This design was run with modified .lib files in place of the original ASAP7 PDK's. Gate delays, capacitances and power were changed (see the excerpt below), so these are not the results of the original ASAP7. The PDK's .lef, .gds and wire RC files are unchanged.

## config.mk

```make
export PLATFORM = asap7
export DESIGN_NAME = axilite_reg_bridge
export DESIGN_NICKNAME = d
export VERILOG_FILES = /design/src/rtl/axilite_pkg.sv /design/src/rtl/axilite_addr_decode.sv /design/src/rtl/axilite_reg_bridge.sv
export SDC_FILE = /design/constraint.sdc
export NUM_CORES = 1
export LEC_CHECK = 0
export BUFFER_PORTS_ARGS = -buffer_cell BUFx2_ASAP7_75t_R
export CELL_PAD_IN_SITES_DETAIL_PLACEMENT = 1
export CELL_PAD_IN_SITES_GLOBAL_PLACEMENT = 1
export CORE_UTILIZATION = 40
export CORNER = TC
export DETAILED_ROUTE_END_ITERATION = 8
export PLACE_DENSITY_LB_ADDON = 0.1
export SYNTH_ARGS = -nofsm -noshare
export SYNTH_HDL_FRONTEND = slang
export SYNTH_HIERARCHICAL = 1
export SYNTH_MINIMUM_KEEP_SIZE = 0
export SYNTH_SLANG_ARGS = --single-unit
export TC_NLDM_LIB_FILES = /design/modified/asap7sc7p5t_AO_RVT_TT_nldm_211120.lib /design/modified/asap7sc7p5t_INVBUF_RVT_TT_nldm_220122.lib /design/modified/asap7sc7p5t_OA_RVT_TT_nldm_211120.lib /design/modified/asap7sc7p5t_SIMPLE_RVT_TT_nldm_211120.lib /design/modified/asap7sc7p5t_SEQ_RVT_TT_nldm_220123.lib
```

## constraint.sdc

```tcl
# times in ps, capacitances in fF
create_clock -name axi_clk -period 375 [get_ports axi_clk]
set_input_delay 18.75 -clock axi_clk [delete_from_list [all_inputs] [get_ports axi_clk]]
set_output_delay 18.75 -clock axi_clk [all_outputs]
set_load 0.5 [all_outputs]
```

## src/rtl/axilite_pkg.sv

```systemverilog
// +------------------------------------------------------------------+
// | axilite_pkg: response codes and FSM encodings for the bridge     |
// | Rev 1.0                                                          |
// +------------------------------------------------------------------+
`default_nettype none

package axilite_pkg;

  localparam logic [1:0] RESP_OKAY   = 2'b00;
  localparam logic [1:0] RESP_SLVERR = 2'b10;
  localparam logic [1:0] RESP_DECERR = 2'b11;

  typedef enum logic [1:0] {
    W_COLLECT = 2'd0,
    W_ISSUE   = 2'd1,
    W_RESP    = 2'd2
  } w_state_e;

  typedef enum logic [1:0] {
    R_IDLE  = 2'd0,
    R_ISSUE = 2'd1,
    R_WAIT  = 2'd2,
    R_RESP  = 2'd3
  } r_state_e;

endpackage

`default_nettype wire

```

## src/rtl/axilite_addr_decode.sv

```systemverilog
// +------------------------------------------------------------------+
// | axilite_addr_decode: window hit test and aligned local offset    |
// | Rev 1.0                                                          |
// +------------------------------------------------------------------+
`default_nettype none

module axilite_addr_decode #(
  parameter int                ADDR_W    = 32,
  parameter int                DATA_W    = 32,
  parameter logic [ADDR_W-1:0] BASE_ADDR = '0,
  parameter logic [ADDR_W:0]   ADDR_SPAN = 'h1000
) (
  input  logic [ADDR_W-1:0] addr,
  output logic              hit,
  output logic [ADDR_W-1:0] offset
);

  localparam int                STRB_W       = DATA_W / 8;
  localparam logic [ADDR_W:0]   c_lo         = {1'b0, BASE_ADDR};
  localparam logic [ADDR_W:0]   c_hi         = c_lo + ADDR_SPAN - (ADDR_W+1)'(1);
  localparam logic [ADDR_W-1:0] c_align_mask = ~ADDR_W'(STRB_W - 1);

  // One extra bit keeps BASE_ADDR+ADDR_SPAN-1 from wrapping at the top of the map.
  logic [ADDR_W:0] w_addr_ext;
  assign w_addr_ext = {1'b0, addr};

  assign hit    = (w_addr_ext >= c_lo) && (w_addr_ext <= c_hi);
  assign offset = (addr - BASE_ADDR) & c_align_mask;

endmodule

`default_nettype wire

```

## src/rtl/axilite_reg_bridge.sv

```systemverilog
// +------------------------------------------------------------------+
// | axilite_reg_bridge: AXI4-Lite slave to local register bus        |
// | Rev 1.0                                                          |
// +------------------------------------------------------------------+
`default_nettype none

module axilite_reg_bridge
  import axilite_pkg::*;
#(
  parameter int                ADDR_W    = 32,
  parameter int                DATA_W    = 32,
  parameter logic [ADDR_W-1:0] BASE_ADDR = '0,
  parameter logic [ADDR_W:0]   ADDR_SPAN = 'h1000,
  parameter int                RD_TMO    = 255
) (
  input  logic                  axi_clk,
  input  logic                  axi_resetn,
  input  logic [ADDR_W-1:0]     axi_awaddr,
  input  logic                  axi_awvalid,
  output logic                  axi_awready,
  input  logic [DATA_W-1:0]     axi_wdata,
  input  logic [DATA_W/8-1:0]   axi_wstrb,
  input  logic                  axi_wvalid,
  output logic                  axi_wready,
  output logic [1:0]            axi_bresp,
  output logic                  axi_bvalid,
  input  logic                  axi_bready,
  input  logic [ADDR_W-1:0]     axi_araddr,
  input  logic                  axi_arvalid,
  output logic                  axi_arready,
  output logic [DATA_W-1:0]     axi_rdata,
  output logic [1:0]            axi_rresp,
  output logic                  axi_rvalid,
  input  logic                  axi_rready,
  output logic                  wr_en,
  output logic [ADDR_W-1:0]     wr_addr,
  output logic [DATA_W-1:0]     wr_data,
  output logic [DATA_W/8-1:0]   wr_strb,
  output logic                  rd_en,
  output logic [ADDR_W-1:0]     rd_addr,
  input  logic                  rd_valid,
  input  logic [DATA_W-1:0]     rd_data
);

  localparam int STRB_W = DATA_W / 8;

  w_state_e r_w_state, w_w_next;
  r_state_e r_r_state, w_r_next;

  logic              r_awready, r_wready, r_arready, r_bvalid, r_rvalid;
  logic [1:0]        r_bresp, r_rresp;
  logic [DATA_W-1:0] r_rdata;
  logic              r_wr_en, r_rd_en, r_aw_hit, r_ar_hit;
  logic [ADDR_W-1:0] r_aw_addr, r_wr_addr, r_rd_addr;
  logic [DATA_W-1:0] r_w_data, r_wr_data;
  logic [STRB_W-1:0] r_w_strb, r_wr_strb;
  logic [7:0]        r_tmo_cnt;

  logic              w_aw_hs, w_w_hs, w_ar_hs, w_aw_have, w_w_have, w_tmo;
  logic              w_aw_hit, w_ar_hit;
  logic [ADDR_W-1:0] w_aw_addr_cur, w_aw_offset, w_ar_offset;
  logic [DATA_W-1:0] w_wdata_cur;
  logic [STRB_W-1:0] w_wstrb_cur;

  assign w_aw_hs   = axi_awvalid & r_awready;
  assign w_w_hs    = axi_wvalid & r_wready;
  assign w_ar_hs   = axi_arvalid & r_arready;
  assign w_aw_have = w_aw_hs | ~r_awready;
  assign w_w_have  = w_w_hs | ~r_wready;
  assign w_tmo     = (r_tmo_cnt == 8'(RD_TMO - 1));

  // A channel still open means its payload is arriving this cycle, otherwise use the hold.
  assign w_aw_addr_cur = r_awready ? axi_awaddr : r_aw_addr;
  assign w_wdata_cur   = r_wready ? axi_wdata : r_w_data;
  assign w_wstrb_cur   = r_wready ? axi_wstrb : r_w_strb;

  axilite_addr_decode #(
    .ADDR_W(ADDR_W), .DATA_W(DATA_W), .BASE_ADDR(BASE_ADDR), .ADDR_SPAN(ADDR_SPAN)
  ) u_aw_decode (
    .addr(w_aw_addr_cur), .hit(w_aw_hit), .offset(w_aw_offset)
  );

  axilite_addr_decode #(
    .ADDR_W(ADDR_W), .DATA_W(DATA_W), .BASE_ADDR(BASE_ADDR), .ADDR_SPAN(ADDR_SPAN)
  ) u_ar_decode (
    .addr(axi_araddr), .hit(w_ar_hit), .offset(w_ar_offset)
  );

  always_ff @(posedge axi_clk or negedge axi_resetn) begin
    if (!axi_resetn) begin
      r_w_state <= W_COLLECT;
      r_r_state <= R_IDLE;
    end else begin
      r_w_state <= w_w_next;
      r_r_state <= w_r_next;
    end
  end

  always_comb begin
    w_w_next = r_w_state;
    case (r_w_state)
      W_COLLECT: if (w_aw_have && w_w_have) w_w_next = W_ISSUE;
      W_ISSUE:   w_w_next = W_RESP;
      W_RESP:    if (axi_bready) w_w_next = W_COLLECT;
      default:   w_w_next = W_COLLECT;
    endcase
  end

  always_comb begin
    w_r_next = r_r_state;
    case (r_r_state)
      R_IDLE:  if (w_ar_hs) w_r_next = R_ISSUE;
      R_ISSUE: w_r_next = r_ar_hit ? R_WAIT : R_RESP;
      R_WAIT:  if (rd_valid || w_tmo) w_r_next = R_RESP;
      R_RESP:  if (axi_rready) w_r_next = R_IDLE;
      default: w_r_next = R_IDLE;
    endcase
  end

  // Write datapath: the local strobe is registered on the edge that enters W_ISSUE.
  always_ff @(posedge axi_clk or negedge axi_resetn) begin
    if (!axi_resetn) begin
      r_awready <= 1'b1;
      r_wready  <= 1'b1;
      r_bvalid  <= 1'b0;
      r_bresp   <= RESP_OKAY;
      r_aw_addr <= '0;
      r_w_data  <= '0;
      r_w_strb  <= '0;
      r_aw_hit  <= 1'b0;
      r_wr_en   <= 1'b0;
      r_wr_addr <= '0;
      r_wr_data <= '0;
      r_wr_strb <= '0;
    end else begin
      r_wr_en <= 1'b0;
      if (w_aw_hs) begin
        r_aw_addr <= axi_awaddr;
        r_awready <= 1'b0;
      end
      if (w_w_hs) begin
        r_w_data <= axi_wdata;
        r_w_strb <= axi_wstrb;
        r_wready <= 1'b0;
      end
      case (r_w_state)
        W_COLLECT: if (w_w_next == W_ISSUE) begin
          r_aw_hit <= w_aw_hit;
          r_wr_en  <= w_aw_hit;
          if (w_aw_hit) begin
            r_wr_addr <= w_aw_offset;
            r_wr_data <= w_wdata_cur;
            r_wr_strb <= w_wstrb_cur;
          end
        end
        W_ISSUE: begin
          r_bvalid <= 1'b1;
          r_bresp  <= r_aw_hit ? RESP_OKAY : RESP_DECERR;
        end
        W_RESP: if (axi_bready) begin
          r_bvalid  <= 1'b0;
          r_awready <= 1'b1;
          r_wready  <= 1'b1;
        end
        default: ;
      endcase
    end
  end

  // Read datapath: R_WAIT lasts at most RD_TMO cycles; data on the last one still wins.
  always_ff @(posedge axi_clk or negedge axi_resetn) begin
    if (!axi_resetn) begin
      r_arready <= 1'b1;
      r_rvalid  <= 1'b0;
      r_rresp   <= RESP_OKAY;
      r_rdata   <= '0;
      r_ar_hit  <= 1'b0;
      r_rd_en   <= 1'b0;
      r_rd_addr <= '0;
      r_tmo_cnt <= '0;
    end else begin
      r_rd_en <= 1'b0;
      case (r_r_state)
        R_IDLE: if (w_ar_hs) begin
          r_arready <= 1'b0;
          r_ar_hit  <= w_ar_hit;
          r_rd_en   <= w_ar_hit;
          if (w_ar_hit) r_rd_addr <= w_ar_offset;
        end
        R_ISSUE: begin
          r_tmo_cnt <= '0;
          if (!r_ar_hit) begin
            r_rdata  <= '0;
            r_rresp  <= RESP_DECERR;
            r_rvalid <= 1'b1;
          end
        end
        R_WAIT: begin
          r_tmo_cnt <= r_tmo_cnt + 8'd1;
          if (rd_valid) begin
            r_rdata  <= rd_data;
            r_rresp  <= RESP_OKAY;
            r_rvalid <= 1'b1;
          end else if (w_tmo) begin
            r_rdata  <= '0;
            r_rresp  <= RESP_SLVERR;
            r_rvalid <= 1'b1;
          end
        end
        R_RESP: if (axi_rready) begin
          r_rvalid  <= 1'b0;
          r_arready <= 1'b1;
        end
        default: ;
      endcase
    end
  end

  assign axi_awready = r_awready;
  assign axi_wready  = r_wready;
  assign axi_bvalid  = r_bvalid;
  assign axi_bresp   = r_bresp;
  assign axi_arready = r_arready;
  assign axi_rvalid  = r_rvalid;
  assign axi_rresp   = r_rresp;
  assign axi_rdata   = r_rdata;
  assign wr_en       = r_wr_en;
  assign wr_addr     = r_wr_addr;
  assign wr_data     = r_wr_data;
  assign wr_strb     = r_wr_strb;
  assign rd_en       = r_rd_en;
  assign rd_addr     = r_rd_addr;

endmodule

`default_nettype wire

```

## asap7_excerpts/config.mk

```make
# Some lines of asap7/config.mk
# A value set with ?= is a default, which the design's own settings replace.
export DONT_USE_CELLS          = *x1p*_ASAP7* *xp*_ASAP7*
export DONT_USE_CELLS          += SDF* ICG*
export IO_PLACER_H             ?= M4
export IO_PLACER_V             ?= M5
export PLACE_DENSITY ?= 0.60
export MIN_ROUTING_LAYER       ?= M2
export MIN_CLK_ROUTING_LAYER   ?= M4
export MAX_ROUTING_LAYER       ?= M7
```

## asap7_excerpts/tech.lef

```lef
# Some lines of asap7/lef/asap7_tech_1x_201209.lef
LAYER M1
  TYPE ROUTING ;
  DIRECTION VERTICAL ;
  PITCH 0.036 ;
  WIDTH 0.018 ;
END M1
LAYER M2
  TYPE ROUTING ;
  DIRECTION HORIZONTAL ;
  WIDTH 0.018 ;
  PITCH 0.045 0.036 ;
END M2
LAYER M3
  TYPE ROUTING ;
  DIRECTION VERTICAL ;
  PITCH 0.036 ;
  WIDTH 0.018 ;
END M3
LAYER M4
  TYPE ROUTING ;
  DIRECTION HORIZONTAL ;
  PITCH 0.048 ;
  WIDTH 0.024 ;
END M4
LAYER M5
  TYPE ROUTING ;
  DIRECTION VERTICAL ;
  PITCH 0.048 ;
  WIDTH 0.024 ;
END M5
LAYER M6
  TYPE ROUTING ;
  DIRECTION HORIZONTAL ;
  PITCH 0.064 ;
  WIDTH 0.032 ;
END M6
LAYER M7
  TYPE ROUTING ;
  DIRECTION VERTICAL ;
  PITCH 0.064 ;
  WIDTH 0.032 ;
  TYPE ROUTING ;
  DIRECTION VERTICAL ;
END M7
# Some lines of asap7/lef/asap7sc7p5t_28_R_1x_220121a.lef
SITE asap7sc7p5t
  CLASS CORE ;
  SIZE 0.054 BY 0.270 ;
END asap7sc7p5t
```

## asap7_excerpts/setRC.tcl

```tcl
# Some lines of asap7/setRC.tcl
# Resistance in kohm and capacitance in fF, per um of wire. Final timing uses extracted values instead.
set_layer_rc -layer M2 -resistance 4.62311E-02 -capacitance 1.84542E-01
set_layer_rc -layer M3 -resistance 3.63251E-02 -capacitance 1.53955E-01
set_layer_rc -layer M4 -resistance 2.03083E-02 -capacitance 1.89434E-01
set_layer_rc -layer M5 -resistance 1.93005E-02 -capacitance 1.71593E-01
set_layer_rc -layer M6 -resistance 1.18619E-02 -capacitance 1.76146E-01
set_layer_rc -layer M7 -resistance 1.25311E-02 -capacitance 1.47030E-01
set_wire_rc -signal -resistance 3.23151E-02 -capacitance 1.73323E-01
set_wire_rc -clock -resistance 5.13971E-02 -capacitance 1.44549E-01
```

## asap7_excerpts/modified/cells.lib

```liberty
/* Modified .lib (not the original ASAP7 values) */
/* Excerpt of the modified library that the flow read. It holds, for a selection of cell families,
   the type with the most instances after synthesis of the first run. Some cells of the worst setup
   path after layout of the first run are included. Some of that path's arcs have their delay table,
   with only the index points near the path's slews and loads. Of an arc's conditions, only those
   that set its delay on the path are kept. The other tables are samples, cut to their first index
   points. Units and nominal conditions, the same in each file, are given once. Everything else is
   left out. */
/* /design/modified/asap7sc7p5t_AO_RVT_TT_nldm_211120.lib (modified) */
library (asap7sc7p5t_AO_RVT_TT_nldm_211120) {
  delay_model : table_lookup;
  capacitive_load_unit (1,ff);
  leakage_power_unit : "1pW";
  time_unit : "1ps";
  voltage_unit : "1V";
  input_threshold_pct_fall : 50;
  input_threshold_pct_rise : 50;
  nom_voltage : 0.7;
  output_threshold_pct_fall : 50;
  output_threshold_pct_rise : 50;
  slew_lower_threshold_pct_fall : 10;
  slew_lower_threshold_pct_rise : 10;
  slew_upper_threshold_pct_fall : 90;
  slew_upper_threshold_pct_rise : 90;
  lu_table_template (delay_template_7x7_x1) {
    variable_1 : input_net_transition;
    variable_2 : total_output_net_capacitance;
  }
  power_lut_template (power_template_7x7_x1) {
    variable_1 : input_transition_time;
    variable_2 : total_output_net_capacitance;
  }
  cell (AO21x1_ASAP7_75t_R) {
    area : 0.08748;
    leakage_power () {
      value : 90.9998;
    }
    pin (Y) {
      direction : output;
      function : "(A1 * A2) + (B)";
      timing () {
        related_pin : "A1";
        timing_sense : positive_unate;
        timing_type : combinational;
        cell_rise (delay_template_7x7_x1) {
          index_1 ("5, 10, 20");
          index_2 ("0.72, 1.44");
          values ( \
            "11.7799, 14.092", \
            "12.5627, 14.8737", \
            "14.0005, 16.3139" \
          );
        }
      }
      internal_power () {
        related_pin : "B";
        when : "(!A1 * !A2)";
        rise_power (power_template_7x7_x1) {
          index_1 ("5, 10");
          index_2 ("0.72, 1.44, 2.88");
          values ( \
            "0.122297, 0.127202, 0.131218", \
            "0.117264, 0.121892, 0.126055" \
          );
        }
      }
    }
    pin (A1) {
      direction : input;
      capacitance : 0.467061;
      rise_capacitance : 0.467061;
      fall_capacitance : 0.459882;
    }
    pin (A2) {
      direction : input;
      capacitance : 0.478817;
      rise_capacitance : 0.478817;
      fall_capacitance : 0.478472;
    }
    pin (B) {
      direction : input;
      capacitance : 0.479419;
      rise_capacitance : 0.474188;
      fall_capacitance : 0.479419;
    }
  }
}
/* /design/modified/asap7sc7p5t_INVBUF_RVT_TT_nldm_220122.lib (modified) */
library (asap7sc7p5t_INVBUF_RVT_TT_nldm_211120) {
  lu_table_template (delay_template_7x7_x1) {
    variable_1 : input_net_transition;
    variable_2 : total_output_net_capacitance;
  }
  cell (BUFx2_ASAP7_75t_R) {
    area : 0.0729;
    leakage_power () {
      value : 152.797;
    }
    pin (Y) {
      direction : output;
      function : "A";
    }
    pin (A) {
      direction : input;
      capacitance : 0.480851;
      rise_capacitance : 0.480851;
      fall_capacitance : 0.480807;
    }
  }
  cell (BUFx6f_ASAP7_75t_R) {
    area : 0.1458;
    pin (Y) {
      direction : output;
      function : "A";
      timing () {
        related_pin : "A";
        timing_sense : positive_unate;
        timing_type : combinational;
        cell_rise (delay_template_7x7_x1) {
          index_1 ("20, 40, 80");
          index_2 ("11.52, 23.04");
          values ( \
            "30.3291, 39.4595", \
            "36.1999, 45.376", \
            "44.2361, 53.4241" \
          );
        }
      }
    }
    pin (A) {
      direction : input;
      capacitance : 1.08258;
      rise_capacitance : 1.08152;
      fall_capacitance : 1.08258;
    }
  }
  cell (INVx1_ASAP7_75t_R) {
    area : 0.04374;
    leakage_power () {
      value : 46.0429;
    }
    pin (Y) {
      direction : output;
      function : "!A";
    }
    pin (A) {
      direction : input;
      capacitance : 0.582732;
      rise_capacitance : 0.582732;
      fall_capacitance : 0.582468;
    }
  }
  cell (INVx5_ASAP7_75t_R) {
    area : 0.10206;
    pin (Y) {
      direction : output;
      function : "!A";
      timing () {
        related_pin : "A";
        timing_sense : negative_unate;
        timing_type : combinational;
        cell_rise (delay_template_7x7_x1) {
          index_1 ("20, 40, 80");
          index_2 ("5.76, 11.52");
          values ( \
            "13.9048, 19.0636", \
            "18.7828, 25.7762", \
            "25.4925, 35.2231" \
          );
        }
      }
    }
    pin (A) {
      direction : input;
      capacitance : 2.73304;
      rise_capacitance : 2.73253;
      fall_capacitance : 2.73304;
    }
  }
}
/* /design/modified/asap7sc7p5t_OA_RVT_TT_nldm_211120.lib (modified) */
library (asap7sc7p5t_OA_RVT_TT_nldm_211120) {
  lu_table_template (delay_template_7x7_x1) {
    variable_1 : input_net_transition;
    variable_2 : total_output_net_capacitance;
  }
  cell (OA21x2_ASAP7_75t_R) {
    area : 0.10206;
    leakage_power () {
      value : 113.806;
    }
    pin (Y) {
      direction : output;
      function : "(A1 * B) + (A2 * B)";
    }
    pin (A1) {
      direction : input;
      capacitance : 0.521403;
      rise_capacitance : 0.514316;
      fall_capacitance : 0.521403;
    }
    pin (A2) {
      direction : input;
      capacitance : 0.549798;
      rise_capacitance : 0.548889;
      fall_capacitance : 0.549798;
    }
    pin (B) {
      direction : input;
      capacitance : 0.538295;
      rise_capacitance : 0.538295;
      fall_capacitance : 0.531204;
    }
  }
  cell (OAI21x1_ASAP7_75t_R) {
    area : 0.11664;
    pin (Y) {
      direction : output;
      function : "(!A1 * !A2) + (!B)";
      timing () {
        related_pin : "B";
        timing_sense : negative_unate;
        timing_type : combinational;
        when : "(!A1 * A2)";
        cell_fall (delay_template_7x7_x1) {
          index_1 ("5, 10, 20");
          index_2 ("1.44, 2.88");
          values ( \
            "6.75669, 9.47167", \
            "7.72363, 10.4662", \
            "9.75409, 12.5925" \
          );
        }
      }
    }
    pin (A1) {
      direction : input;
      capacitance : 1.04566;
      rise_capacitance : 1.04566;
      fall_capacitance : 1.03123;
    }
    pin (A2) {
      direction : input;
      capacitance : 0.895347;
      rise_capacitance : 0.895347;
      fall_capacitance : 0.895277;
    }
    pin (B) {
      direction : input;
      capacitance : 1.17565;
      rise_capacitance : 1.17364;
      fall_capacitance : 1.17565;
    }
  }
}
/* /design/modified/asap7sc7p5t_SIMPLE_RVT_TT_nldm_211120.lib (modified) */
library (asap7sc7p5t_SIMPLE_RVT_TT_nldm_211120) {
  lu_table_template (delay_template_7x7_x1) {
    variable_1 : input_net_transition;
    variable_2 : total_output_net_capacitance;
  }
  power_lut_template (power_template_7x7_x1) {
    variable_1 : input_transition_time;
    variable_2 : total_output_net_capacitance;
  }
  cell (AND2x2_ASAP7_75t_R) {
    area : 0.08748;
    leakage_power () {
      value : 110.842;
    }
    pin (Y) {
      direction : output;
      function : "(A * B)";
      timing () {
        related_pin : "A";
        timing_sense : positive_unate;
        timing_type : combinational;
        cell_rise (delay_template_7x7_x1) {
          index_1 ("5, 10");
          index_2 ("1.44, 2.88");
          values ( \
            "18.6405, 22.0778", \
            "19.8025, 23.2294" \
          );
        }
      }
    }
    pin (A) {
      direction : input;
      capacitance : 0.386661;
      rise_capacitance : 0.386661;
      fall_capacitance : 0.376082;
    }
    pin (B) {
      direction : input;
      capacitance : 0.421058;
      rise_capacitance : 0.42082;
      fall_capacitance : 0.421058;
    }
  }
  cell (NAND2x1_ASAP7_75t_R) {
    area : 0.08748;
    leakage_power () {
      value : 72.9884;
    }
    pin (Y) {
      direction : output;
      function : "(!A) + (!B)";
    }
    pin (A) {
      direction : input;
      capacitance : 0.831754;
      rise_capacitance : 0.831754;
      fall_capacitance : 0.801336;
    }
    pin (B) {
      direction : input;
      capacitance : 0.831878;
      rise_capacitance : 0.830628;
      fall_capacitance : 0.831878;
    }
  }
  cell (NAND2x2_ASAP7_75t_R) {
    area : 0.1458;
    pin (Y) {
      direction : output;
      function : "(!A) + (!B)";
      timing () {
        related_pin : "B";
        timing_sense : negative_unate;
        timing_type : combinational;
        cell_rise (delay_template_7x7_x1) {
          index_1 ("10, 20");
          index_2 ("1.44, 2.88");
          values ( \
            "11.1186, 14.4134", \
            "14.5269, 18.2728" \
          );
        }
      }
    }
    pin (A) {
      direction : input;
      capacitance : 1.61452;
      rise_capacitance : 1.61452;
      fall_capacitance : 1.55193;
    }
    pin (B) {
      direction : input;
      capacitance : 1.7132;
      rise_capacitance : 1.71204;
      fall_capacitance : 1.7132;
    }
  }
  cell (NOR2x1_ASAP7_75t_R) {
    area : 0.08748;
    leakage_power () {
      value : 45.9552;
    }
    pin (Y) {
      direction : output;
      function : "(!A * !B)";
      timing () {
        related_pin : "A";
        timing_sense : negative_unate;
        timing_type : combinational;
        cell_rise (delay_template_7x7_x1) {
          index_1 ("10, 20, 40");
          index_2 ("1.44, 2.88");
          values ( \
            "10.028, 14.1209", \
            "12.0216, 16.1364", \
            "14.8409, 19.6926" \
          );
        }
      }
      internal_power () {
        related_pin : "B";
        rise_power (power_template_7x7_x1) {
          index_1 ("5, 10, 20");
          index_2 ("0.72, 1.44");
          values ( \
            "0.28282, 0.288363", \
            "0.273854, 0.282383", \
            "0.267697, 0.272242" \
          );
        }
      }
    }
    pin (A) {
      direction : input;
      capacitance : 1.0314;
      rise_capacitance : 0.992655;
      fall_capacitance : 1.0314;
    }
    pin (B) {
      direction : input;
      capacitance : 1.0477;
      rise_capacitance : 1.0477;
      fall_capacitance : 1.04515;
    }
  }
  cell (OR4x1_ASAP7_75t_R) {
    area : 0.10206;
    leakage_power () {
      value : 77.2794;
    }
    pin (Y) {
      direction : output;
      function : "(A) + (B) + (C) + (D)";
    }
    pin (A) {
      direction : input;
      capacitance : 0.685601;
      rise_capacitance : 0.685601;
      fall_capacitance : 0.681373;
    }
    pin (B) {
      direction : input;
      capacitance : 0.634633;
      rise_capacitance : 0.622235;
      fall_capacitance : 0.634633;
    }
    pin (C) {
      direction : input;
      capacitance : 0.629944;
      rise_capacitance : 0.617583;
      fall_capacitance : 0.629944;
    }
    pin (D) {
      direction : input;
      capacitance : 0.652317;
      rise_capacitance : 0.638011;
      fall_capacitance : 0.652317;
    }
  }
  cell (OR5x1_ASAP7_75t_R) {
    area : 0.11664;
    pin (Y) {
      direction : output;
      function : "(A) + (B) + (C) + (D) + (E)";
      timing () {
        related_pin : "B";
        timing_sense : positive_unate;
        timing_type : combinational;
        cell_fall (delay_template_7x7_x1) {
          index_1 ("5, 10, 20, 40");
          index_2 ("0.72, 1.44");
          values ( \
            "39.0825, 43.4631", \
            "40.1049, 44.5117", \
            "42.1633, 46.5746", \
            "46.4206, 50.7705" \
          );
        }
      }
    }
    pin (A) {
      direction : input;
      capacitance : 0.59416;
      rise_capacitance : 0.59416;
      fall_capacitance : 0.592592;
    }
    pin (B) {
      direction : input;
      capacitance : 0.540117;
      rise_capacitance : 0.526879;
      fall_capacitance : 0.540117;
    }
    pin (C) {
      direction : input;
      capacitance : 0.538207;
      rise_capacitance : 0.52459;
      fall_capacitance : 0.538207;
    }
    pin (D) {
      direction : input;
      capacitance : 0.538931;
      rise_capacitance : 0.525597;
      fall_capacitance : 0.538931;
    }
    pin (E) {
      direction : input;
      capacitance : 0.581836;
      rise_capacitance : 0.567535;
      fall_capacitance : 0.581836;
    }
  }
  cell (TIELOx1_ASAP7_75t_R) {
    area : 0.04374;
    leakage_power () {
      value : 1.00991;
    }
    pin (L) {
      direction : output;
      function : "0";
    }
  }
  cell (XNOR2x2_ASAP7_75t_R) {
    area : 0.16038;
    leakage_power () {
      value : 163.211;
    }
    pin (Y) {
      direction : output;
      function : "(A * B) + (!A * !B)";
      timing () {
        related_pin : "A";
        timing_sense : positive_unate;
        timing_type : combinational;
        when : "B";
        cell_rise (delay_template_7x7_x1) {
          index_1 ("5, 10");
          index_2 ("1.44, 2.88, 5.76");
          values ( \
            "23.2379, 27.1596, 33.8944", \
            "24.4631, 28.3843, 35.1205" \
          );
        }
      }
    }
    pin (A) {
      direction : input;
      capacitance : 0.885116;
      rise_capacitance : 0.881238;
      fall_capacitance : 0.885116;
    }
    pin (B) {
      direction : input;
      capacitance : 0.855717;
      rise_capacitance : 0.855717;
      fall_capacitance : 0.760551;
    }
  }
}
/* /design/modified/asap7sc7p5t_SEQ_RVT_TT_nldm_220123.lib (modified) */
library (asap7sc7p5t_SEQ_RVT_TT_nldm_220123) {
  lu_table_template (delay_template_7x7) {
    variable_1 : input_net_transition;
    variable_2 : total_output_net_capacitance;
  }
  power_lut_template (passive_power_template_7x1) {
    variable_1 : input_transition_time;
  }
  cell (DFFASRHQNx1_ASAP7_75t_R) {
    area : 0.37908;
    leakage_power () {
      value : 225.073;
    }
    pin (QN) {
      direction : output;
      function : "IQN";
      timing () {
        related_pin : "CLK";
        timing_sense : non_unate;
        timing_type : rising_edge;
        cell_rise (delay_template_7x7) {
          index_1 ("10, 20");
          index_2 ("0.72, 1.44, 2.88, 5.76");
          values ( \
            "55.6612, 61.1054, 70.0669, 84.8803", \
            "59.1844, 64.6467, 73.5986, 88.4069" \
          );
        }
      }
    }
    pin (CLK) {
      direction : input;
      capacitance : 0.435125;
      rise_capacitance : 0.435125;
      fall_capacitance : 0.43343;
      internal_power () {
        when : "(!D * !RESETN * !SETN * !QN)";
        rise_power (passive_power_template_7x1) {
          index_1 ("5, 10");
          values ( \
            "0.264344, 0.261467" \
          );
        }
      }
    }
    pin (D) {
      direction : input;
      capacitance : 0.527978;
      rise_capacitance : 0.527978;
      fall_capacitance : 0.52523;
    }
    pin (RESETN) {
      direction : input;
      capacitance : 0.695403;
      rise_capacitance : 0.695403;
      fall_capacitance : 0.693085;
    }
    pin (SETN) {
      direction : input;
      capacitance : 1.01468;
      rise_capacitance : 1.01261;
      fall_capacitance : 1.01468;
    }
    ff (IQN,IQNN) {
      clear : "!SETN";
      clocked_on : "CLK";
      next_state : "!D";
      preset : "!RESETN";
    }
  }
}
```

# results with the modified .lib
After elaboration in Yosys (flattened, before gate mapping)

Cells that the tools add are included.

Bits in registers: 221
Input port bits: 140
Output and inout bits: 143
Word-level logic and storage cells: 103

Add/sub/neg operators: 1
$lt $le $gt $ge: 2
Eq/ne operators: 13
Mux-type cells: 41
Bitwise logic cells: 7
Reductions and logical operators: 17

Operator list:

| operator                                                                            | number |
|---|---|
| 32-bit two-way mux                                                                  | 5 |
| 32-bit by 12-bit less-or-equal comparator with 1-bit output (second input constant) | 2 |
| 32-bit case mux with 2 select lines                                                 | 1 |
| 1-bit two-way mux                                                                   | 18 |
| 2-bit two-way mux                                                                   | 9 |
| 8-bit case mux with 2 select lines                                                  | 1 |
| 3-bit AND reduction                                                                 | 5 |
| 2-bit != test (second input constant)                                               | 5 |
| 8-bit by 1-bit adder with 8-bit output (second input constant)                      | 1 |
| 8-bit == test (second input constant)                                               | 1 |
| 2-bit case mux with 4 select lines                                                  | 1 |
| 2-bit by 1-bit == test with 1-bit output (second input constant)                    | 3 |
| 2-bit == test (second input constant)                                               | 3 |
| 2-bit case mux with 3 select lines                                                  | 1 |
| 2-bit AND reduction                                                                 | 3 |
| 2-bit nonzero test                                                                  | 3 |
| 2-bit zero test                                                                     | 2 |
| 4-bit two-way mux                                                                   | 1 |
| 1-bit case mux with 2 select lines                                                  | 2 |
| 2-bit case mux with 2 select lines                                                  | 1 |
| 4-bit AND reduction                                                                 | 1 |
| 1-bit bitwise AND                                                                   | 3 |
| 3-bit != test (second input constant)                                               | 1 |
| 1-bit case mux with 3 select lines                                                  | 1 |
| other kinds (5)                                                                     | 7 |

Logic depth before layout (Yosys ltp)

Gate-level depths: netlist of the first run.

Depth in word-level cells: 8
Depth in mapped cells: 14
Depth with buffers taken out: 10

By module

Netlist of the first run, hierarchy kept.

Modules (own cells, without submodules):

| module              | instances | cells an instance | area an instance (um2) | sequential area each (um2) |
|---|---|---|---|---|
| axilite_reg_bridge  | 1         | 1,062             | 155.364                | 84.914 |
| axilite_addr_decode | 2         | 40                | 3.076                  | 0.000 |

Least setup slack after synthesis of the first run

Ideal clock, no wire load.

Path kind: register to register
From: register r_awready (netlist: axi_awready)
To: register r_wr_data[10] (netlist: wr_data[10])
Library setup time: 19.2 ps
Arrival: 398.8 ps
Required time: 355.8 ps
Path slack: -43.0 ps
Stages on the path, launching flop included: 14
Path buffers: 4
Period minus slack after synthesis: 418.0 ps
Path through: DFFASRHQNx1 INVx1 BUFx2 BUFx2 NAND2x1 OAI21x1 OR4x1 OR5x1 NOR2x1 NAND3x2 INVx2 BUFx3 BUFx2 OA21x2

Elaborated cells between the ends (all ways): 10
Those cells by class: 1 x order compare; 1 x eq/ne; 3 x mux; 3 x bitwise; 2 x reduce/logical

RTL lines:

| what                                                        | RTL line                  | RTL |
|---|---|---|
| start, declared                                             | axilite_reg_bridge.sv:50  | `logic r_awready, r_wready, r_arready, r_bvalid, r_rvalid;` |
| start signal, assigned                                      | axilite_reg_bridge.sv:123 | `r_awready <= 1'b1;` |
| start signal, assigned                                      | axilite_reg_bridge.sv:139 | `r_awready <= 1'b0;` |
| start signal, assigned                                      | axilite_reg_bridge.sv:162 | `r_awready <= 1'b1;` |
| 32-bit two-way mux                                          | axilite_reg_bridge.sv:73  | `assign w_aw_addr_cur = r_awready ? axi_awaddr : r_aw_addr;` |
| net w_aw_addr_cur[22]                                       | axilite_reg_bridge.sv:61  | `logic [ADDR_W-1:0] w_aw_addr_cur, w_aw_offset, w_ar_offset;` |
| 32-bit by 12-bit less-or-equal comparator with 1-bit output | axilite_addr_decode.sv:27 | `assign hit = (w_addr_ext >= c_lo) && (w_addr_ext <= c_hi);` |
| net w_aw_hit                                                | axilite_reg_bridge.sv:60  | `logic w_aw_hit, w_ar_hit;` |
| 3-bit AND reduction (no line)                               | --                        |  |
| end signal, assigned                                        | axilite_reg_bridge.sv:152 | `r_wr_data <= w_wdata_cur;` |
| end, declared                                               | axilite_reg_bridge.sv:55  | `logic [DATA_W-1:0] r_w_data, r_wr_data;` |

The timed path passes the listed nets, and every way through them passes these cells.
A chain may end at the register's enable or synchronous reset.

Worst setup path in the final report of the first run

From: register r_awready (netlist: axi_awready)
To: register r_wr_data[4] (netlist: wr_data[4])

The elaborated chain is that of the path after synthesis.

The excerpt's cells in the synthesized netlist of the first run

Cells by type:

| cell                          | number | area of all instances (um2) |
|---|---|---|
| DFFASRHQNx1                   | 224    | 84.914 |
| AO21x1                        | 182    | 15.921 |
| INVx1                         | 163    | 7.130 |
| BUFx2                         | 122    | 8.894 |
| NOR2x1                        | 107    | 9.360 |
| NAND2x1                       | 76     | 6.648 |
| AND2x2                        | 67     | 5.861 |
| OA21x2                        | 40     | 4.082 |
| OAI21x1                       | 33     | 3.849 |
| BUFx6f                        | 31     | 4.520 |
| OR4x1                         | 11     | 1.123 |
| OR5x1                         | 5      | 0.583 |
| TIELOx1                       | 2      | 0.087 |
| XNOR2x2                       | 1      | 0.160 |
| types not in the excerpt (14) | 78     | 8.384 |
| all cells                     | 1,142  | 161.517 |

Cell delays on the worst setup path of the routed design of the first run

Loads are pin plus wire capacitance. Wire resistance can move a delay away from a plain table lookup.

Path kind: register to register
Clock arrival at the launching flip-flop: 117.6 ps

Arc by arc:

| cell        | pins      | edge in and out | input wire delay (ps) | input slew (ps) | load capacitance (fF) | arc delay (ps) |
|---|---|---|---|---|---|---|
| DFFASRHQNx1 | CLK to QN | rise to rise    | 0.0                   | 17.3            | 2.45                  | 69.8 |
| INVx3       | A to Y    | rise to fall    | 0.2                   | 37.7            | 7.94                  | 22.2 |
| BUFx12f     | A to Y    | fall to fall    | 1.2                   | 28.9            | 9.14                  | 28.9 |
| NAND2x2     | B to Y    | fall to rise    | 1.8                   | 15.0            | 1.26                  | 12.3 |
| OAI21x1     | B to Y    | rise to fall    | 0.1                   | 14.5            | 1.95                  | 9.6 |
| OR4x1       | C to Y    | fall to fall    | 0.1                   | 13.2            | 1.29                  | 39.6 |
| OR5x1       | B to Y    | fall to fall    | 0.2                   | 17.7            | 1.33                  | 45.4 |
| NOR2x1      | A to Y    | fall to rise    | 0.2                   | 20.2            | 2.40                  | 14.6 |
| NAND3x2     | C to Y    | rise to fall    | 0.4                   | 19.3            | 6.23                  | 20.5 |
| INVx5       | A to Y    | fall to rise    | 0.5                   | 28.1            | 9.78                  | 19.4 |
| BUFx6f      | A to Y    | rise to rise    | 1.5                   | 26.4            | 18.75                 | 36.9 |
| OA21x2      | A2 to Y   | rise to rise    | 1.4                   | 39.3            | 0.62                  | 18.3 |

Arrival: 462.8 ps
Required time: 470.1 ps
Path slack: 7.3 ps

# results with the modified .lib
==> out/qor.yml, run 1 <==
setup_path:
  cp_data_required_time_ps: 470
  setup.worst_path.start: "axi_awready"
  worst_path_dominant_cell_family: "simple AND/OR/NAND/NOR gates"
  startpoint_type: "flop"
  critPathKind: "flop to flop"
  critical_path.endpoint: "wr_data[4]"
  worst_path_max_delay_cell: "DFFASRHQNx1"
  arrival_ps: 463
  critical_path.cell_chain: "INVx3 -> BUFx12f -> NAND2x2 -> OAI21x1 -> OR4x1 -> OR5x1 -> NOR2x1 -> NAND3x2 -> INVx5 -> BUFx6f -> OA21x2"
  worstSetupEndpointType: "flop"
  crit-reg2reg-launch: "axi_awready"
  worst-path-buf-inv: 4
  regToRegSetupSlack_ps: 7
  critical_path_max_stage_delay_ps: 70
  crit-reg2reg-capture: "wr_data[4]"
  length_in_cells_of_the_worst_reg_to_reg_path: 11
  critical_path_cell_count: 11
  critical_path_peak_fanout: 22
placed_design:
  portBuffers: 278
  gp_congestion: 0.535
  post-dp-hpwl_mm: 2.62
sta:
  fin_worst_skew_ps: 8.21
  layout_worst_path_cycle_share: 0.981
  max-slew-margin-rel: 0.430
  report.final.hold_viol_count: 0
  slew_viol_final: 0
  worst_pin_slew_ps: 182
  finalSetupViolCount: 0
  final_period_minus_worst_setup_slack_ps: 368
  clock.fmax_ghz: 2.72
  final.hold.worst_slack_ps: 7.60
finish:
  antenna_cells: 0
  layout.core_utilization: 0.615
  area_growth_syn_to_layout_pct: 51.0
  fillers: 3184
  layout-drive-gt1-share: 0.523
  design.final.nets: 2358
route:
  wl_per_cell_um: 2.26
  route.m4.wl_um: 539
  drc: 0
  route.layer.m2.wl_mm: 1.77
  detail_route.vias_per_cell: 6.21
  detailed_route_wl_mm: 5.39
  vias_post_dr: 14800
  drtAntennaViolNets: 0
  m3WireLength_mm: 2.86
  drtIter0Drc: 314
  first_pass_iters: 4
yosys:
  synth_area_per_cell_sq_um: 0.141
  syn_area_sq_um: 160
  count_of_synthesis_stage_warnings_from_yosys: 34
  syn-instance-count: 1132
global_routing:
  grt_max_degree: 65
  first_global_vias: 12400
  grtUsageTotal: 0.102
  global_route.overflow_total: 0
  global_route_wire_length_before_repair_mm: 6.47
floorplanning:
  die-width_um: 22
  ios: 283
  fp-row-count: 73
  initial_core_util: 0.407
  die_height_um: 22
  core-area_sq_um: 393
  floorplan.die_area_sq_um: 484
pwr:
  p_per_area_nw_per_um2: 12400
  worst_ir_drop_on_vdd_uv: 4000
  total_leakage_power_nw: 180
clock_tree:
  cts-root-to-sink-buffers: 3
  clkSlewWorstSetupHoldPaths_ps: 18
  cts.htree.levels: 1
  clk_latency_ps: 119
  cts_sinks: 222
  cts-buffers-inserted: 30
  clockRootBuffer: "BUFx4"
  tritoncts_clock_tree: "built"
outcome:
  status: "finished, final reports clean"
flow_run:
  timing.max_cap.violations: 0
hold_path:
  hold_path.class: "input pin to flop"
metal layers:
layer	vias up	GRT usage	share of wire
M6	0	0	0
M5	0	0.0241	0.041
M7	-	0	0
M3	1050	0.216	0.53
M2	8089	0.227	0.33
M4	212	0.0281	0.10
M1	5458	-	-
timing repair:
item	4_1_cts	5_1_grt
gates cloned	0	5
hold buffers	341	336
endpoints found under the hold margin	433	211
setup endpoints to repair	21	64
setup buffers	0	4
pin swaps	0	6
cell usage in the layout (no fill, tap or decap):
master,n
NAND3x2,1
DFFASRHQNx1,222
AND3x1,7
NAND2x1,70
INVx1,162
BUFx12f,4
BUFx4f,11
INVx5,2
AOI22x1,1
OA21x2,40
INVx3,2
BUFx2,964
NAND2x2,4
OA211x2,6
OR2x2,4
OR3x1,7
OR4x1,11
XNOR2x2,1
NOR2x1,105
AND4x1,1
AOI21x1,4
OR5x1,5
AO32x1,35
TIEHIx1,222
AND2x2,67
OAI21x1,31
BUFx6f,12
BUFx8,29
TIELOx1,4
AO21x2,1
INVx2,1
BUFx3,18
AO21x1,180
BUFx4,3
sequential cells by signal, indices dropped and copies added, names as in the netlist, 2 cells and up:
name,cells
r_w_strb,4
wr_data,32
r_w_data,32
r_w_state,2
wr_addr,32
wr_strb,4
axi_rresp,2
axi_rdata,32
r_r_state,2
r_tmo_cnt,8
rd_addr,32
r_aw_addr,30
power breakdown:
part / internal, mW / switching (mW)
clock network: 0.435 / 0.249
logic: 0.843 / 0.537
registers: 0.791 / 0.135
total: 2.07 / 0.921
layout make-up:
class,count,area [sq um],area share
flip-flops and latches,222,84.2,0.348
repair buffers,992,74.5,0.308
multi-input cells,581,54.5,0.226
tie cells,226,9.89,0.0409
inverters,164,7.26,0.0300
clock buffers,49,6.82,0.0282
well taps,146,4.26,0.0176
clock inverters,2,0.160,0.000664
repair inverters,1,0.0729,0.000302
worst register-to-register path: cells and delay by family (launching register included):
family	cells	stage delay, ps
DFF	1	70
and+or+nand+nor	5	135
buffers and inverters	4	111
AOI/OAI and AO/OA	2	29
stage by stage:
stage	area, sq um	instances	worst slack (ps)	total power, mW	TNS (ps)
CTS	215	2038	0.647	2.78	0
floorplan	170	1355	2.02	1.94	0
detailed placement	183	1646	0.793	1.87	0
global route	242	2383	-5.14	3.08	-78.4
finish	242	2383	7.29	2.99	0
global placement	183	1646	4.71	1.85	0
how the worst min path moves through the flow:
stage | from | end | slack [ps] | cells past startpoint
3_5_place_dp | rd_data[26] | axi_rdata[26] | 38 | 2
3_3_place_gp | rd_data[25] | axi_rdata[25] | 38 | 2
4_1_cts | axi_wstrb[1] | r_w_strb[1] | -85 | 2
5_1_grt | rd_valid | axi_rresp[1] | 0.9 | 6
6_report | rd_valid | axi_rresp[1] | 8 | 6
2_1_floorplan | axi_resetn | axi_arready | -9 | 0
Power figures use the tool's default switching activity.
==> run 2, diff against run 1 <==
ABC_AREA = 1   (was unset)
# results with the modified .lib
==> out/qor.yml, run 2 <==
clock_tree:
  clkSlewWorstSetupHoldPaths_ps: 17  # -2 ps
  tritoncts_clock_tree: "built"
  cts-buffers-inserted: 30  # unchanged
  post-cts-setup-buffers: 0  # unchanged
  cts.htree.levels: 1  # unchanged
  clk_latency_ps: 119  # about the same
  clockRootBuffer: "BUFx4"
  cts-root-to-sink-buffers: 3  # unchanged
  cts_sinks: 222  # unchanged
setup_path:
  worstSetupEndpointType: "flop"
  arrival_ps: 455  # -8 ps
  worst_path_max_delay_cell: "DFFASRHQNx1"
  critical_path_max_stage_delay_ps: 63  # -7 ps
  critPathKind: "flop to flop"
  crit-reg2reg-launch: "axi_awready"
  critical_path.cell_chain: "INVx2 -> BUFx6f -> NOR2x1 -> AO21x1 -> NOR2x1 -> NAND2x1 -> NOR2x1 -> NAND2x1 -> NOR2x1 -> INVx1 -> NOR2x2 -> BUFx3 -> NOR2x1 -> AOI21x1"
  critical_path.most_common_cell: "NOR2x1"
  cp_data_required_time_ps: 473  # +3 ps
  critical_path_peak_fanout: 29  # +32%
  startpoint_type: "flop"
  length_in_cells_of_the_worst_reg_to_reg_path: 14  # +3
  setup.worst_path.start: "axi_awready"
floorplanning:
  die_height_um: 22.3  # +1.4%
  core-area_sq_um: 405  # +3.0%
  floorplan.die_area_sq_um: 498  # +2.8%
  initial_core_util: 0.408  # +0.000424
  ios: 283  # unchanged
  die-width_um: 22.3  # +1.4%
  fp-row-count: 74  # +1.4%
hold_path:
  hold_start: "axi_wdata[30]"
  hold_path.class: "input pin to flop"
  timing.hold.worst_path_depth: 8  # +2
finish:
  stdcell_count: 2496  # +4.7%
  layout-drive-gt1-share: 0.488  # -0.0349
  layout.cells.most_common_list: "BUFx2, DFFASRHQNx1, TIEHIx1"
  area_growth_syn_to_layout_pct: 51.6
  layout.cells.most_common: "BUFx2"
  antenna_cells: 0  # unchanged
  design.final.nets: 2469  # +4.7%
yosys:
  count_of_synthesis_stage_warnings_from_yosys: 34  # unchanged
  synth_area_per_cell_sq_um: 0.138  # -2.2%
  syn-instance-count: 1194  # +5.5%
  syn_area_sq_um: 165  # +3.1%
sta:
  timing.final.ws_setup_ps: 18.8  # +11.5 ps
  finalSetupViolCount: 0  # unchanged
  worst_pin_slew_ps: 268  # +85.6 ps
  layout_worst_path_cycle_share: 0.950  # -0.0306
  final.hold.worst_slack_ps: 7.97  # +0.367 ps
  fin_worst_skew_ps: 8.92  # +0.715 ps
  slew_viol_final: 0  # unchanged
  tns_ps: 0  # unchanged
  grt_setup_unrepaired: "false"
  max-slew-margin-rel: 0.163  # -0.268
  report.final.hold_viol_count: 0  # unchanged
  clock.fmax_ghz: 2.81  # +3.2%
  final_period_minus_worst_setup_slack_ps: 356  # -11.5 ps
pwr:
  worst_ir_drop_on_vdd_uv: 4560  # +14%
  p_sw_uw: 988  # +7.3%
  power.share.clock: 0.214  # -0.015
  p_seq_frac: 0.309  # about the same
  power_mw: 3.14  # +4.8%
  logic_pwr_share: 0.478  # +0.016
  p_per_area_nw_per_um2: 12500  # +1.3%
  cell_internal_pwr_mw: 2.15  # +3.8%
  netSwitchingFraction: 0.315  # +0.00713
  total_leakage_power_nw: 177  # -1.9%
placed_design:
  gp_congestion: 0.550  # +2.9%
  post-dp-hpwl_mm: 2.62  # about the same
  preCtsSetupSlack_ps: 26.0  # +25.3 ps
  placed_cells: 1743  # +5.9%
  portBuffers: 278  # unchanged
route:
  drtAntennaViolNets: 0  # unchanged
  detail_route.vias_per_cell: 6.04  # -2.8%
  vias_post_dr: 15100  # +1.8%
  wl_per_cell_um: 2.19  # -3.3%
  drc: 0  # unchanged
  drtIter0Drc: 245  # -22%
  first_pass_iters: 5  # +1
  detailed_route_wl_mm: 5.46  # +1.3%
global_routing:
  grtUsageTotal: 0.101  # -0.000855
  first_global_vias: 13000  # +5.4%
  grt_max_degree: 74  # +14%
  global_route.overflow_total: 0  # unchanged
  global_route_wire_length_before_repair_mm: 6.67  # +3.1%
flow_run:
  timing.max_cap.violations: 0  # unchanged
outcome:
  status: "finished, final reports clean"
## run 2: what timing repair did
action / 4_1_cts / 5_1_grt
hold buffers: 362 / 340
endpoints found under the setup margin: 0 / 0
hold endpoints to repair: 318 / 208
## run 2: area by class of cell
type | count | area [sq um]
Fill cell | 3374 | 154
Tap cell | 148 | 4.32
Inverter | 200 | 8.89
Tie cell | 226 | 9.89
Multi-Input combinational cell | 643 | 61.3
Timing Repair Buffer | 1006 | 74.8
Sequential cell | 222 | 84.2
Clock buffer | 46 | 6.52
Clock inverter | 5 | 0.292
## run 2: stage by stage
stage / area (sq um) / util
after detailed placement: 192 / 0.475
after CTS: 225 / 0.557
after floorplan: 175 / -
after global routing: 250 / 0.618
after global placement: 192 / 0.475
final: 250 / 0.618
## run 2: critical path: cells and delay by family (launching register included)
family,cells,cell delay [ps]
buffers and inverters,4,119
AND/OR/NAND/NOR,8,109
flip-flops,1,63
AO/OA/AOI/OAI,2,30
## run 2: path summary, 6_finish.rpt
kind                            endpoint  slack [ps]
max                          wr_addr[10]          19
min                          wr_data[30]           8
max reg2reg                  wr_addr[10]          19
min reg2reg                  wr_data[24]          57
max in group asynchronous     axi_wready         230
min in group asynchronous  axi_rdata[19]          15
## run 2: per-layer routing
metal	share of wire	track usage	routed length [um]
M6	0	0	0
M7	0	0	0
M4	0.091	0.0337	495
M5	0.041	0.0304	224
M2	0.32	0.215	1770
M3	0.54	0.213	2980
## run 2: power groups by stage
stage	Sequential (mW)	Combinational (mW)	Clock, mW
global placement	0.966	1.09	0
CTS	0.956	1.33	0.674
global route	0.977	1.56	0.700
detailed placement	0.970	1.10	0
finish	0.968	1.50	0.670
floorplan	0.946	0.998	0
==> run 3, diff against run 2 <==
BUFFER_PORTS_ARGS = unset   (was -buffer_cell BUFx2_ASAP7_75t_R)
DONT_BUFFER_PORTS = 1   (was unset)
REMOVE_ABC_BUFFERS = 1   (was unset)
# results with the modified .lib
==> out/qor.yml, run 3 (synthesis gave the netlist of run 2 again) <==
outcome:
  status: "finished with violations"
  failing_checks: "hold timing"
global_routing:
  global_route.overflow_total: 0  # unchanged
  grtUsageTotal: 0.0899  # -0.0110
  global_route_wire_length_before_repair_mm: 5.91  # -11%
  grt_max_degree: 152  # +110%
  first_global_vias: 11100  # -15%
finish:
  fillers: 3118  # -7.6%
  layout.cells.most_common: "BUFx2"
  multiInputGateArea_sq_um: 61.3  # unchanged
  layout.cells.most_common_list: "BUFx2, DFFASRHQNx1, TIEHIx1"
  design.final.nets: 2167  # -12%
  regArea_sq_um: 84.2  # unchanged
  antenna_cells: 0  # unchanged
  layout-drive-gt1-share: 0.414  # -0.0744
  area_growth_syn_to_layout_pct: 39.0
clock_tree:
  post_cts_hold_fix_bufs: 308  # -15%
  cts-root-to-sink-buffers: 3  # unchanged
  post-cts-setup-buffers: 0  # unchanged
  clkSlewWorstSetupHoldPaths_ps: 17  # about the same
  clockRootBuffer: "BUFx4"
  cts.htree.levels: 1  # unchanged
  cts-buffers-inserted: 30  # unchanged
  clk_latency_ps: 120  # about the same
  tritoncts_clock_tree: "built"
  cts_sinks: 222  # unchanged
sta:
  final_period_minus_worst_setup_slack_ps: 362  # +5.40 ps
  finalSetupViolCount: 0  # unchanged
  worst_pin_slew_ps: 266  # -2.46 ps
  timing.final.ws_setup_ps: 13.4  # -5.40 ps
  max-slew-margin-rel: 0.170  # +0.00769
  report.final.hold_viol_count: 105  # +105
  tns_ps: 0  # unchanged
  final.hold.worst_slack_ps: -62.3  # -70.3 ps
  layout_worst_path_cycle_share: 0.964  # +0.0144
  fin_worst_skew_ps: 12.0  # +3.08 ps
  clock.fmax_ghz: 2.77  # -1.5%
  slew_viol_final: 0  # unchanged
hold_path:
  hold_start: "axi_araddr[2]"
  hold_path.class: "input pin to flop"
  sink_of_the_worst_hold_path: "rd_addr[2]"
  timing.hold.worst_path_depth: 3  # -5
floorplanning:
  die_height_um: 22.3  # unchanged
  ios: 283  # unchanged
  core-area_sq_um: 405  # unchanged
  floorplan.die_area_sq_um: 498  # unchanged
  initial_core_util: 0.408  # unchanged
  die-width_um: 22.3  # unchanged
  fp-row-count: 74  # unchanged
route:
  m3WireLength_mm: 2.31  # -22%
  detailed_route_wl_mm: 4.47  # -18%
  drtIter0Drc: 212  # -13%
  route.m4.wl_um: 422  # -15%
  detail_route.vias_per_cell: 6.06  # +0.33%
  first_pass_iters: 4  # -1
  route.layer.m2.wl_mm: 1.58  # -11%
  vias_post_dr: 13300  # -12%
  wl_per_cell_um: 2.04  # -7.0%
  drc: 0  # unchanged
  drtAntennaViolNets: 0  # unchanged
setup_path:
  critical_path.most_common_cell: "NOR2x1"
  worst_path_dominant_cell_family: "buffers and inverters"
  critical_path_peak_fanout: 18  # -38%
  worstSetupEndpointType: "flop"
  worst_path_max_delay_cell: "DFFASRHQNx1"
  crit-reg2reg-launch: "axi_awready"
  cp_data_required_time_ps: 474  # about the same
  critical_path.cell_chain: "INVx2 -> BUFx3 -> NOR2x1 -> AO21x1 -> NOR2x1 -> AND2x2 -> NAND2x1 -> NOR2x1 -> INVx1 -> NOR2x2 -> BUFx6f -> NOR2x1 -> AOI21x1 -> BUFx2"
  startpoint_type: "flop"
  worst-path-buf-inv: 5  # +1
  crit-reg2reg-capture: "wr_addr[7]"
  arrival_ps: 460  # +6 ps
  length_in_cells_of_the_worst_reg_to_reg_path: 14  # unchanged
  regToRegSetupSlack_ps: 13  # -5 ps
  critPathKind: "flop to flop"
  critical_path_max_stage_delay_ps: 63  # about the same
flow_run:
  timing.max_cap.violations: 0  # unchanged
pwr:
  logic_pwr_share: 0.496  # +0.018
  netSwitchingFraction: 0.299  # -0.0158
  worst_ir_drop_on_vdd_uv: 4090  # -10%
  power_mw: 3.28  # +4.6%
  p_per_area_nw_per_um2: 14300  # +14%
  p_sw_uw: 982  # -0.62%
  power.share.clock: 0.212  # -0.002
  cell_internal_pwr_mw: 2.30  # +7.0%
  total_leakage_power_nw: 154  # -13%
  p_seq_frac: 0.292  # -0.017
placed_design:
  post-dp-hpwl_mm: 2.44  # -6.8%
  portBuffers: 0  # -100%
  preCtsSetupSlack_ps: 26.3  # +0.285 ps
  gp_congestion: 0.545  # -0.87%
## run 3: cell count changes in the layout (fill, tap and decap cells not counted)
cell     previous run  this run
BUFx16f             0         2
BUFx6f             17        18
BUFx4f              5         7
BUFx3              10         8
BUFx2             988       688
BUFx8              29        31
INVx2               8         5
## run 3: through the flow
stage	util	std cells	instance area (sq um)
finish	0.567	2198	229
global route	0.567	2198	229
CTS	0.499	1828	202
detailed placement	0.425	1465	172
global placement	0.425	1465	172
floorplan	-	1291	164
## run 3: final cells by class
cell class,instances,share of cell area
repair buffers,704,0.233
clock inverters,2,0.000509
flip-flops and latches,222,0.367
multi-input cells,643,0.267
clock buffers,53,0.0310
tie cells,226,0.0431
inverters,200,0.0388
well taps,148,0.0188
## run 3: worst max path at each step
| stage | start | to | slack, ps | depth (start not counted) |
|---|---|---|---|---|
| 2_1_floorplan | axi_wready | r_w_data[0] | -254 | 3 |
| 3_3_place_gp | axi_awready | wr_addr[25] | 29 | 13 |
| 3_5_place_dp | axi_awready | wr_addr[25] | 26 | 13 |
| 4_1_cts | axi_awready | wr_addr[25] | 24 | 13 |
| 5_1_grt | axi_awready | wr_addr[7] | -2 | 14 |
| 6_report | axi_awready | wr_addr[7] | 13 | 14 |
## run 3: worst reg2reg max path: stages (launching register included)
cell and delay [ps]:
DFFASRHQNx1 63, INVx2 17, BUFx3 43, NOR2x1 21, AO21x1 19, NOR2x1 7, AND2x2 18, NAND2x1 11
NOR2x1 8, INVx1 12, NOR2x2 30, BUFx6f 46, NOR2x1 16, AOI21x1 9, BUFx2 21
## run 3: metal layers
metal	global-route usage	up-vias	share of wire
M3	0.185	700	0.52
M1	-	5028	-
M7	0	-	0
M5	0.0251	2	0.037
M6	0	0	0
M2	0.196	7383	0.35
M4	0.0343	201	0.094
## run 3: power groups by stage
stage	Combinational (mW)	Sequential, mW	Clock, mW
finish	1.63	0.958	0.694
CTS	1.26	0.954	0.705
global route	1.70	0.968	0.730
floorplan	0.859	0.980	0
global placement	0.968	0.966	0
detailed placement	0.975	0.969	0
